[config.mk]
export PLATFORM = asap7
export DESIGN_NAME = interval_sched
export DESIGN_NICKNAME = d
export VERILOG_FILES = /design/src/rtl/interval_sched_pkg.sv /design/src/rtl/interval_sched_cnt4_preset.sv /design/src/rtl/interval_sched.sv
export SDC_FILE = /design/constraint.sdc
export NUM_CORES = 1
export LEC_CHECK = 0
export CORE_MARGIN = 0.75
export CORE_UTILIZATION = 35
export CORNER = BC
export CTS_BUF_LIST = BUFx8_ASAP7_75t_R
export CTS_CLUSTER_DIAMETER = 15
export DETAILED_ROUTE_END_ITERATION = 7
export DONT_BUFFER_PORTS = 1
export GPL_ROUTABILITY_DRIVEN = 0
export PLACE_DENSITY = 0.53
export SLEW_MARGIN = 20
export SYNTH_ARGS = -nofsm -noshare
export SYNTH_HDL_FRONTEND = slang
export SYNTH_SLANG_ARGS = --single-unit
[constraint.sdc]
# times in ps, capacitances in fF
create_clock -name CP -period 400 [get_ports CP]
set_input_delay 80 -clock CP [delete_from_list [all_inputs] [get_ports CP]]
set_output_delay 80 -clock CP [all_outputs]
set_load 1 [all_outputs]
[src/rtl/interval_sched_pkg.sv]
// Shared types and constants for the two-requester interval scheduler.
// Holds the FSM encoding, counter limit and round-robin helper.
package interval_sched_pkg;

  typedef enum logic [1:0] {
    S_IDLE = 2'd0,
    S_LOAD = 2'd1,
    S_RUN  = 2'd2,
    S_FIN  = 2'd3
  } state_e;

  localparam logic [7:0] CNT_MAX  = 8'hFF;
  localparam logic       LAST_RST = 1'b1;

  // On a tie the requester that did not own the counter last wins.
  function automatic logic rr_pick(
    input logic [1:0] req,
    input logic       last
  );
    return (req == 2'b11) ? ~last : req[1];
  endfunction

endpackage

[src/rtl/interval_sched_cnt4_preset.sv]
// 4-bit synchronous presettable up-counter stage.
// Active-low clear and load; TC ripples into the next stage's CET.
module cnt4_preset (
  input  logic       CP,
  input  logic       CR,
  input  logic       PE,
  input  logic       CEP,
  input  logic       CET,
  input  logic [3:0] D,
  output logic [3:0] Q,
  output logic       TC
);

  logic [3:0] q_q;

  always_ff @(posedge CP) begin
    if (!CR) begin
      q_q <= 4'd0;
    end else if (!PE) begin
      q_q <= D;
    end else if (CEP && CET) begin
      q_q <= q_q + 4'd1;
    end
  end

  assign Q  = q_q;
  assign TC = CET & (q_q == 4'hF);

endmodule

[src/rtl/interval_sched.sv]
// Round-robin scheduler sharing one 8-bit presettable counter
// between two requesters; returns a DONE pulse per interval.
module interval_sched
  import interval_sched_pkg::*;
(
  input  logic       CP,
  input  logic       CR,
  input  logic [1:0] REQ,
  input  logic [7:0] LEN0,
  input  logic [7:0] LEN1,
  input  logic       HOLD,
  output logic [1:0] GNT,
  output logic [1:0] DONE,
  output logic       BUSY,
  output logic [7:0] CNT
);

  state_e     state_q;
  logic       owner_q;
  logic       last_q;
  logic [1:0] gnt_q;
  logic [1:0] done_q;
  logic       busy_q;

  logic       req_own;
  logic       pick;
  logic       pe_n;
  logic       run_act;
  logic       cep;
  logic       tc_lo;
  logic       tc_hi;
  logic [7:0] preset;

  assign req_own = REQ[owner_q];
  assign pick    = rr_pick(REQ, last_q);
  assign preset  = owner_q ? ~LEN1 : ~LEN0;

  // An abort in LOAD must leave the counter untouched.
  assign pe_n    = !((state_q == S_LOAD) && req_own);
  assign run_act = (state_q == S_RUN) && req_own;
  assign cep     = !HOLD && !tc_hi;

  cnt4_preset u_lo (
    .CP  (CP),
    .CR  (CR),
    .PE  (pe_n),
    .CEP (cep),
    .CET (run_act),
    .D   (preset[3:0]),
    .Q   (CNT[3:0]),
    .TC  (tc_lo)
  );

  cnt4_preset u_hi (
    .CP  (CP),
    .CR  (CR),
    .PE  (pe_n),
    .CEP (cep),
    .CET (tc_lo),
    .D   (preset[7:4]),
    .Q   (CNT[7:4]),
    .TC  (tc_hi)
  );

  always_ff @(posedge CP) begin
    if (!CR) begin
      state_q <= S_IDLE;
      owner_q <= 1'b0;
      last_q  <= LAST_RST;
      gnt_q   <= 2'b00;
      done_q  <= 2'b00;
      busy_q  <= 1'b0;
    end else begin
      unique case (state_q)
        S_IDLE: begin
          if (|REQ) begin
            owner_q <= pick;
            gnt_q   <= pick ? 2'b10 : 2'b01;
            busy_q  <= 1'b1;
            state_q <= S_LOAD;
          end
        end
        S_LOAD, S_RUN: begin
          if (!req_own) begin
            last_q  <= owner_q;
            gnt_q   <= 2'b00;
            busy_q  <= 1'b0;
            state_q <= S_IDLE;
          end else if (state_q == S_LOAD) begin
            state_q <= S_RUN;
          end else if (CNT == CNT_MAX) begin
            done_q  <= gnt_q;
            state_q <= S_FIN;
          end
        end
        S_FIN: begin
          last_q  <= owner_q;
          gnt_q   <= 2'b00;
          done_q  <= 2'b00;
          busy_q  <= 1'b0;
          state_q <= S_IDLE;
        end
        default: state_q <= S_IDLE;
      endcase
    end
  end

  assign GNT  = gnt_q;
  assign DONE = done_q;
  assign BUSY = busy_q;

endmodule
==> run_results.csv, run 1 <==
group,metric,value,unit
outcome,status,"completed",
routing,drc,0,
critical_path,rrSetupSlack,181,ps
synth,netlist_area,16.8,sq um
pwr,peakVddDrop,2.01,mV
critical_path,crit_family,"simple AND/OR/NAND/NOR gates",
layout,fin_nets,163,
clock_network,cts_tree,"built",
clock_network,cts_root_buffer,"BUFx8",
floorplanning,die_h,8.43,um
grt,grt_max_degree,20,
critical_path,cp_max_fo,13,
hold_path,min_from,"CR",
layout,multi_input_area,10.1,sq um
floorplanning,core-area,46.7,sq um
clock_network,cts_made_buffers,3,
sta,finalCriticalPeriod,219,ps
layout,mostFrequentLayoutCell,"INVx1",
grt,track_usage,6.14,%
sta,setup-tns-final,0,ps
synth,synthArstFlopShare,0,%
routing,routed_wl,333,um
sta,setup_slack,181,ps
routing,ant_nets,0,
synth,synth_top_flop_cell,"DFFHQNx1",
place,portBuffers,0,
sta,rsz0062_at_grt,"false",
sta,tightestPinTransition,63.0,ps
critical_path,critical-path-slowest-cell,"DFFHQNx1",
critical_path,critPathMaxStageDelay,59,ps
clock_network,htreeDepth,1,
grt,first_global_vias,1184,
clock_network,cts_hold_buffers,0,
routing,dr.pass1.iters,2,
clock_network,ctsResizeCount,0,
run,cap_violations,0,
critical_path,cp-start-kind,"flop",
pwr,power_density,10500,nW/um^2
sta,setup_viol,0,
critical_path,rr_endpoint,"u_lo.Q[1]",
floorplanning,rows,25,
synth,ys_ff_latch,17,
clock_network,clock_sinks,17,
critical_path,cp_num_buf_inv,1,
layout,fill_cells,236,
floorplanning,start_util,36.1,%
critical_path,reg2regPathDepth,5,
clock_network,clk_path_buf_depth,2,
place,dp_hpwl,263,um
sta,clock.fmax,4570,MHz
sta,drv_slew,0,
sta,skew,1.06,ps
layout,n_antenna_cell,0,
routing,via_per_inst,6.25,
pwr,fin_total_pwr,0.000189,W
layout,final_cell_mix,"22 x INVx1, 17 x DFFHQNx1, 12 x NAND2x1",
place,place_ws,175,ps
grt,grt_pass1_wl,532,um
pwr,leakage,11.2,nW
floorplanning,die_area,71.1,sq um
critical_path,r2r_start,"owner_q",
layout,area_growth,7.54,%
synth,syn_nets,166,
synth,avgSynthCellArea,0.116,sq um
clock_network,post-cts-setup-buffers,0,
layout,seq_area,4.96,sq um
layout,drive_gt1_share,31.9,%
floorplanning,die_w,8.43,um
critical_path,worstSetupEndpointType,"flop",
critical_path,criticalPathCategory,"flop to flop",
sta,relSlewSlack,80.3,%
critical_path,cp.required,427,ps
sta,fin_crit_sh,54.7,%
synth,ys_seq_area_share,29.5,%
critical_path,path_cells,"INVx2 > AO21x1 > AND3x2 > AND5x1 > OR4x2",
critical_path,arrival,246,ps
synth,yosysUniqueCellTypes,31,
clock_network,clk_latency,33,ps
synth,yosys_warnings,1,
hold_path,holdPathStages,1,
hold_path,whs_endpoint,"state_q[1]",
routing,vias,1194,
routing,wire_per_inst,1.74,um
routing,drtIter0Drc,29,
floorplanning,io_pins,34,
sta,hold_viol_final,0,
synth,syn_inst,145,
grt,overflow,0,
hold_path,min_path_type,"input pin to flop",
clock_network,clk_pin_slew,11,ps
==> state kept, by name, summed over array words and instances (netlist names) <==
signal / flops
u_lo.Q: 4
DONE: 2
BUSY: 1
state_q: 2
last_q: 1
owner_q: 1
u_hi.Q: 4
GNT: 2
==> power breakdown <==
group | internal, W | switching (W)
combinational | 0.0000246 | 0.0000237
clock | 0.0000346 | 0.0000222
sequential | 0.0000750 | 0.00000920
==> cell usage after synthesis (3+ instances only) <==
| library cell | count | area (sq um) |
|---|---|---|
| INVx1 | 21 | 0.919 |
| AOI21x1 | 3 | 0.350 |
| AND3x1 | 4 | 0.350 |
| NOR2x1 | 6 | 0.525 |
| OA211x2 | 7 | 0.816 |
| AO21x1 | 11 | 0.962 |
| OA21x2 | 11 | 1.12 |
| OR4x1 | 4 | 0.408 |
| OR3x1 | 4 | 0.350 |
| DFFHQNx1 | 17 | 4.96 |
| XNOR2x2 | 4 | 0.642 |
| NAND2x1 | 12 | 1.05 |
| BUFx2 | 4 | 0.292 |
| OR2x2 | 3 | 0.262 |
| AND2x2 | 8 | 0.700 |
| AND4x1 | 5 | 0.510 |
==> cell type report <==
class | count | share of cell area [%]
flip-flops and latches | 17 | 27.4
well taps | 50 | 8.06
multi-input cells | 98 | 56.0
inverters | 22 | 5.40
clock inverters | 1 | 0.242
clock buffers | 3 | 2.90
==> per-layer routing <==
metal,up-vias,routed length (um),share of wire [%],global-route usage [%]
M1,487,-,-,-
M2,602,137,41,13.6
M3,82,138,41,11.2
M4,23,33,9.9,2.76
M5,0,23,6.9,2.53
M6,0,0,0,0
M7,-,0,0,0
==> metrics by stage <==
stage / instances / hold WS, ps / area [sq um] / util [%]
4_1_cts: 191 / 46.0 / 18.1 / 38.8
3_5_place_dp: 187 / 47.3 / 17.5 / 37.6
2_1_floorplan: 145 / 44.9 / 16.8 / -
6_report: 191 / 46.0 / 18.1 / 38.8
3_3_place_gp: 187 / 46.6 / 17.5 / 37.6
5_1_grt: 191 / 45.2 / 18.1 / 38.8
==> worst register-to-register path, stage by stage (launching register included) <==
cell      delay, ps
DFFHQNx1         59
INVx2            32
AO21x1           42
AND3x2           35
AND5x1           31
OR4x2            13
==> kinds of logic after synthesis <==
logic type	Yosys count	synth area share [%]
xor gates and xnor gates	4	3.81
DFF	17	29.5
buffers and inverters	30	10.3
adders and majority gates	1	0.780
AOI/OAI and AO/OA	37	23.4
and+or+nand+nor	56	32.2
==> worst max path at each step <==
| stage | end | start | cells after the start |
|---|---|---|---|
| after detailed placement | u_lo.Q[1] | owner_q | 5 |
| after global routing | u_lo.Q[1] | owner_q | 5 |
| after floorplan | u_hi.Q[1] | CR | 6 |
| after CTS | u_lo.Q[1] | owner_q | 5 |
| final | u_lo.Q[1] | owner_q | 5 |
| after global placement | u_lo.Q[1] | owner_q | 5 |
Note: power is estimated with default switching activity, not from simulation.
==> inputs of run 2 (changes only) <==
--- a/config.mk
+++ b/config.mk
@@ -5,6 +5,7 @@
 export SDC_FILE = /design/constraint.sdc
 export NUM_CORES = 1
 export LEC_CHECK = 0
+export ABC_AREA = 1
 export CORE_MARGIN = 0.75
 export CORE_UTILIZATION = 35
 export CORNER = BC
@@ -13,7 +14,7 @@
 export DETAILED_ROUTE_END_ITERATION = 7
 export DONT_BUFFER_PORTS = 1
 export GPL_ROUTABILITY_DRIVEN = 0
-export PLACE_DENSITY = 0.53
+export PLACE_DENSITY = 0.55
 export SLEW_MARGIN = 20
 export SYNTH_ARGS = -nofsm -noshare
 export SYNTH_HDL_FRONTEND = slang
==> constraint.sdc (replaced) <==
# times in ps, capacitances in fF
create_clock -name CP -period 200 [get_ports CP]
set_input_delay 40 -clock CP [delete_from_list [all_inputs] [get_ports CP]]
set_output_delay 40 -clock CP [all_outputs]
set_load 1 [all_outputs]
==> run 2 against run 1 <==
First-iteration DRC count decreased by 83%. Combinational power increased by 150%. Sequential share of layout area decreased by 4.4 points. Setup slack got worse by 170 ps. Total power increased by 100%. Utilization increased by 1.2 points. Global-route usage decreased by 0.50 points. Cell count increased by 21%. Non-clock buffer count increased by 5. Area after synthesis increased by 15%. Via count increased by 6.6%. Critical endpoint is now u_hi.Q[2]. Largest cell class unchanged. Highest routed layer unchanged.
==> run_results.csv, run 2 <==
group,metric,value,unit
outcome,status,"completed",
synth,yosysUniqueCellTypes,20,
synth,yosys.cell_count.top_type,"NAND2x1",
clock_network,cts_tree,"built",
clock_network,clock_sinks,17,
pwr,peakVddDrop,3.83,mV
synth,yosys_warnings,1,
critical_path,worstSetupEndpointType,"flop",
clock_network,cts_made_buffers,3,
sta,rsz0062_at_grt,"false",
clock_network,clk_pin_slew,11,ps
grt,grt_max_degree,14,
pwr,power_density,17900,nW/um^2
layout,n_antenna_cell,0,
floorplanning,start_util,36.0,%
place,portBuffers,0,
synth,yosysTopAreaCell,"DFFHQNx1",
routing,vias,1273,
layout,mostFrequentLayoutCell,"NAND2x1",
grt,grt_pass1_wl,570,um
layout,fin_nets,199,
layout,area_growth,11.0,%
grt,track_usage,5.65,%
critical_path,crit_family,"flip-flops",
floorplanning,die_area,80.1,sq um
synth,syn_nets,193,
synth,synth_commonest_cells,"45 x NAND2x1, 26 x AOI21x1, 22 x INVx1",
sta,setup-tns-final,0,ps
critical_path,cp.required,222,ps
layout,instances_no_fill,231,
run,cap_violations,0,
grt,use_m3,10.6,%
sta,relSlewSlack,81.4,%
floorplanning,io_pins,34,
place,dp.cells,227,
layout,final_cell_mix,"45 x NAND2x1, 26 x AOI21x1, 23 x INVx1",
floorplanning,die_h,8.95,um
clock_network,ctsResizeCount,0,
synth,synth_area_leaders,"DFFHQNx1 26%, NAND2x1 20%, AOI21x1 16%, OAI21x1 6.0%, INVx1 5.0%",
synth,avgSynthCellArea,0.113,sq um
synth,syn_inst,172,
grt,top_usage_layer,"M2",
pwr,leakage,13.3,nW
routing,drc,0,
layout,utilization,40.0,%
critical_path,crit_path_frequent_cell,"AOI21x1",
layout,fill_cells,286,
clock_network,clk_latency,33,ps
critical_path,criticalPathCategory,"flop to flop",
clock_network,clk_path_buf_depth,2,
grt,overflow,0,
critical_path,arrival,209,ps
floorplanning,core-area,53.9,sq um
synth,ys_seq_area_share,25.5,%
routing,via_per_inst,5.51,
critical_path,cp_max_fo,13,
sta,clock.fmax,5360,MHz
sta,hold_viol_final,0,
critical_path,critical-path-slowest-cell,"DFFHQNx1",
critical_path,cp-start-kind,"flop",
clock_network,post-cts-setup-buffers,0,
grt,first_global_vias,1304,
hold_path,min_path_type,"input pin to flop",
sta,drv_slew,0,
grt,grt_use_m4,2.36,%
routing,drtIter0Drc,5,
synth,synthArstFlopShare,0,%
clock_network,htreeDepth,1,
floorplanning,rows,27,
clock_network,cts_root_buffer,"BUFx8",
sta,finalCriticalPeriod,186,ps
place,dp_hpwl,287,um
sta,tightestPinTransition,59.6,ps
routing,dr.pass1.iters,2,
critical_path,path_cells,"INVx5 > NAND2x2 > AOI21x1 > BUFx3 > AOI21x1 > NAND2x1 > AOI21x1",
synth,netlist_area,19.4,sq um
synth,synth_top_flop_cell,"DFFHQNx1",
critical_path,cp_num_buf_inv,2,
synth,synth_top_area_share,25.5,%
sta,setup_viol,0,
clock_network,cts_hold_buffers,0,
synth,ys_ff_latch,17,
sta,timing.hold.ws,4.67,ps
sta,skew,0.980,ps
layout,drive_gt1_share,21.5,%
routing,routed_wl,337,um
sta,fin_crit_sh,93.2,%
routing,wire_per_inst,1.46,um
floorplanning,die_w,8.95,um
critical_path,critPathMaxStageDelay,59,ps
grt,use_m2,12.0,%
routing,ant_nets,0,
-- run 2: path summary, 6_finish.rpt --
| path | to | from | cells past startpoint | slack, ps |
|---|---|---|---|---|
| worst max-delay path | u_hi.Q[2] | owner_q | 7 | 14 |
| worst min-delay path | state_q[0] | CR | 1 | 5 |
| worst max register to register | u_hi.Q[2] | owner_q | 7 | 14 |
| worst min register to register | last_q | last_q | 1 | 34 |
-- run 2: through the flow --
| stage | instance area, sq um | power, W | setup WS, ps |
|---|---|---|---|
| final | 21.6 | 0.000385 | 13.6 |
| after floorplan | 19.4 | 0.000267 | 30.2 |
| after detailed placement | 21.0 | 0.000277 | 14.6 |
| after CTS | 21.6 | 0.000388 | 15.0 |
| after global placement | 21.0 | 0.000276 | 18.8 |
| after global routing | 21.6 | 0.000398 | 6.99 |
-- run 2: worst reg2reg max path: stages, from the launching register on --
cell and delay (ps):
DFFHQNx1 59, INVx5 19, NAND2x2 15, AOI21x1 8
BUFx3 26, AOI21x1 30, NAND2x1 11, AOI21x1 9
-- run 2: layout make-up --
cell class,count,area [sq um],area share [%]
Multi-Input combinational cell,125,12.8,59.3
Sequential cell,17,4.96,23.0
Tap cell,54,1.57,7.30
Inverter,26,1.24,5.75
Clock buffer,3,0.525,2.43
Timing Repair Buffer,5,0.437,2.03
Clock inverter,1,0.0437,0.203
-- run 2: kinds of logic after synthesis --
kind of cell / Yosys count / synth area share, %
flip-flops: 17 / 25.5
buffers and inverters: 30 / 8.63
AO/OA/AOI/OAI: 45 / 26.1
AND/OR/NAND/NOR: 76 / 36.5
XOR/XNOR: 4 / 3.30
-- run 2: routing by layer --
metal  vias up  share of wire [%]  wire length [um]
M1         544                  -                 -
M2         646                 40               134
M3          66                 43               146
M4          17                9.5                32
M5           0                6.8                23
M6           0                  0                 0
M7           -                  0                 0
-- run 2: where the power goes --
group	leakage (nW)	internal (W)	switching, W	total [W]
Sequential	2.75	0.000143	0.00000893	0.000152
Combinational	10.1	0.0000461	0.0000739	0.000120
Clock	0.473	0.0000692	0.0000441	0.000113
Total	13.3	0.000259	0.000127	0.000385
==> inputs of run 3 (changes only) <==
--- a/config.mk
+++ b/config.mk
@@ -6,6 +6,8 @@
 export NUM_CORES = 1
 export LEC_CHECK = 0
 export ABC_AREA = 1
+export CELL_PAD_IN_SITES_DETAIL_PLACEMENT = 0
+export CELL_PAD_IN_SITES_GLOBAL_PLACEMENT = 1
 export CORE_MARGIN = 0.75
 export CORE_UTILIZATION = 35
 export CORNER = BC
@@ -14,7 +16,7 @@
 export DETAILED_ROUTE_END_ITERATION = 7
 export DONT_BUFFER_PORTS = 1
 export GPL_ROUTABILITY_DRIVEN = 0
-export PLACE_DENSITY = 0.55
+export PLACE_DENSITY = 0.75
 export SLEW_MARGIN = 20
 export SYNTH_ARGS = -nofsm -noshare
 export SYNTH_HDL_FRONTEND = slang
==> run 3 against run 2 <==
Total power is 0.88% higher. Clock power about the same. Sequential power about the same. Register-to-register slack gained 8 ps. Count of clock-buffer cells in the layout unchanged.
==> run_results.csv, run 3 (synthesis results as in run 2) <==
group,metric,value,unit
outcome,status,"completed",
place,placed_cell_area,21.1,sq um
routing,wire_per_inst,1.42,um
routing,vias,1277,
floorplanning,io_pins,34,
routing,dr.pass1.iters,3,
critical_path,r2r_start,"owner_q",
pwr,internal-power,0.000260,W
floorplanning,die_h,8.95,um
layout,seq_area,4.96,sq um
sta,tightestPinTransition,75.5,ps
sta,finalCriticalPeriod,179,ps
layout,mostFrequentLayoutCell,"NAND2x1",
critical_path,crit_path_frequent_cell,"AOI21x1",
layout,area_growth,11.9,%
pwr,switchingPower,0.000129,W
run,cap_violations,0,
layout,fin_nets,200,
routing,drc,0,
pwr,power_density,17900,nW/um^2
critical_path,criticalPathCategory,"flop to flop",
sta,setup-tns-final,0,ps
layout,utilization,40.3,%
floorplanning,die_w,8.95,um
grt,overflow,0,
sta,timing.hold.ws,4.66,ps
clock_network,cts_root_buffer,"BUFx8",
pwr,p_comb_share,30.9,%
clock_network,htreeDepth,1,
routing,routed_wl,330,um
sta,relSlewSlack,76.4,%
routing,via_per_inst,5.50,
routing,m2Wirelength,132,um
hold_path,whs_endpoint,"state_q[0]",
layout,n_antenna_cell,0,
grt,grt_max_degree,14,
routing,route.m4.wl,30,um
pwr,seq_power_share,39.3,%
critical_path,cp-start-kind,"flop",
grt,track_usage,5.80,%
critical_path,path_cells,"AND2x2 > OAI21x1 > NOR2x1 > AOI21x1 > NAND2x1 > AOI21x1",
sta,skew,1.08,ps
pwr,swShare,33.1,%
hold_path,min_from,"CR",
critical_path,reg2regPathDepth,6,
clock_network,clk_latency,34,ps
critical_path,worstSetupEndpointType,"flop",
routing,ant_nets,0,
clock_network,cts_tree,"built",
floorplanning,die_area,80.1,sq um
pwr,peakVddDrop,3.58,mV
floorplanning,rows,27,
floorplanning,core-area,53.9,sq um
clock_network,clk_pin_slew,11,ps
sta,fin_crit_sh,89.3,%
layout,final_cell_mix,"45 x NAND2x1, 26 x AOI21x1, 22 x INVx1",
pwr,leakage,13.6,nW
sta,hold_viol_final,0,
critical_path,cp_max_fo,6,
critical_path,rrSetupSlack,21,ps
critical_path,rr_endpoint,"u_lo.Q[2]",
layout,fill_cells,285,
clock_network,cts_hold_buffers,0,
layout,multi_input_area,12.8,sq um
floorplanning,start_util,36.0,%
grt,first_global_vias,1283,
clock_network,clock_sinks,17,
sta,drv_slew,0,
clock_network,clk_path_buf_depth,2,
pwr,pwr-share-clk,29.8,%
grt,grt_pass1_wl,568,um
sta,setup_slack,21.4,ps
critical_path,critPathMaxStageDelay,57,ps
layout,drive_gt1_share,22.5,%
place,dp_hpwl,270,um
hold_path,holdPathStages,1,
sta,clock.fmax,5600,MHz
layout,final_area,21.7,sq um
routing,drtIter0Drc,14,
sta,rsz0062_at_grt,"false",
critical_path,critical-path-slowest-cell,"DFFHQNx1",
clock_network,post-cts-setup-buffers,0,
clock_network,ctsResizeCount,0,
clock_network,cts_made_buffers,3,
hold_path,min_path_type,"input pin to flop",
sta,setup_viol,0,
critical_path,arrival,204,ps
place,portBuffers,0,
routing,wl_m3,142,um
place,place_ws,18.6,ps
critical_path,cp.required,225,ps
==> run 3: area by class of cell <==
type	instances	area share [%]
clock inverters	1	0.268
repair buffers	6	2.68
flip-flops and latches	17	22.8
inverters	26	5.70
multi-input cells	125	58.9
clock buffers	3	2.42
well taps	54	7.25
==> run 3: layer usage <==
metal / part of all wire [%] / vias to the layer above / track usage, %
M7: 0 / - / 0
M6: 0 / 0 / 0
M5: 7.3 / 0 / 3.30
M4: 9.1 / 18 / 2.63
M3: 43 / 48 / 10.2
M2: 40 / 665 / 12.5
M1: - / 546 / -
==> run 3: critical path, delay by kind of cell (launching register included) <==
family             cells  cell delay [ps]
and+or+nand+nor        3               61
DFF                    1               57
AOI/OAI and AO/OA      3               50
==> run 3: how the worst max path moves through the flow <==
stage | from | to | cells past startpoint
global placement | owner_q | u_lo.Q[1] | 6
finish | owner_q | u_lo.Q[2] | 6
detailed placement | owner_q | u_hi.Q[1] | 6
floorplan | owner_q | u_lo.Q[3] | 7
global route | owner_q | u_lo.Q[1] | 6
CTS | owner_q | u_lo.Q[2] | 6
==> run 3: power groups by stage <==
stage / Combinational [W] / Clock [W] / Sequential, W
finish: 0.000120 / 0.000116 / 0.000153
global route: 0.000128 / 0.000122 / 0.000153
CTS: 0.000122 / 0.000117 / 0.000153
detailed placement: 0.000121 / 0 / 0.000157
global placement: 0.000121 / 0 / 0.000157
floorplan: 0.000111 / 0 / 0.000156
==> run 3: metrics by stage <==
step / cells / power, W
finish: 232 / 0.000389
global route: 232 / 0.000403
CTS: 232 / 0.000392
detailed placement: 228 / 0.000278
floorplan: 172 / 0.000267
global placement: 228 / 0.000278
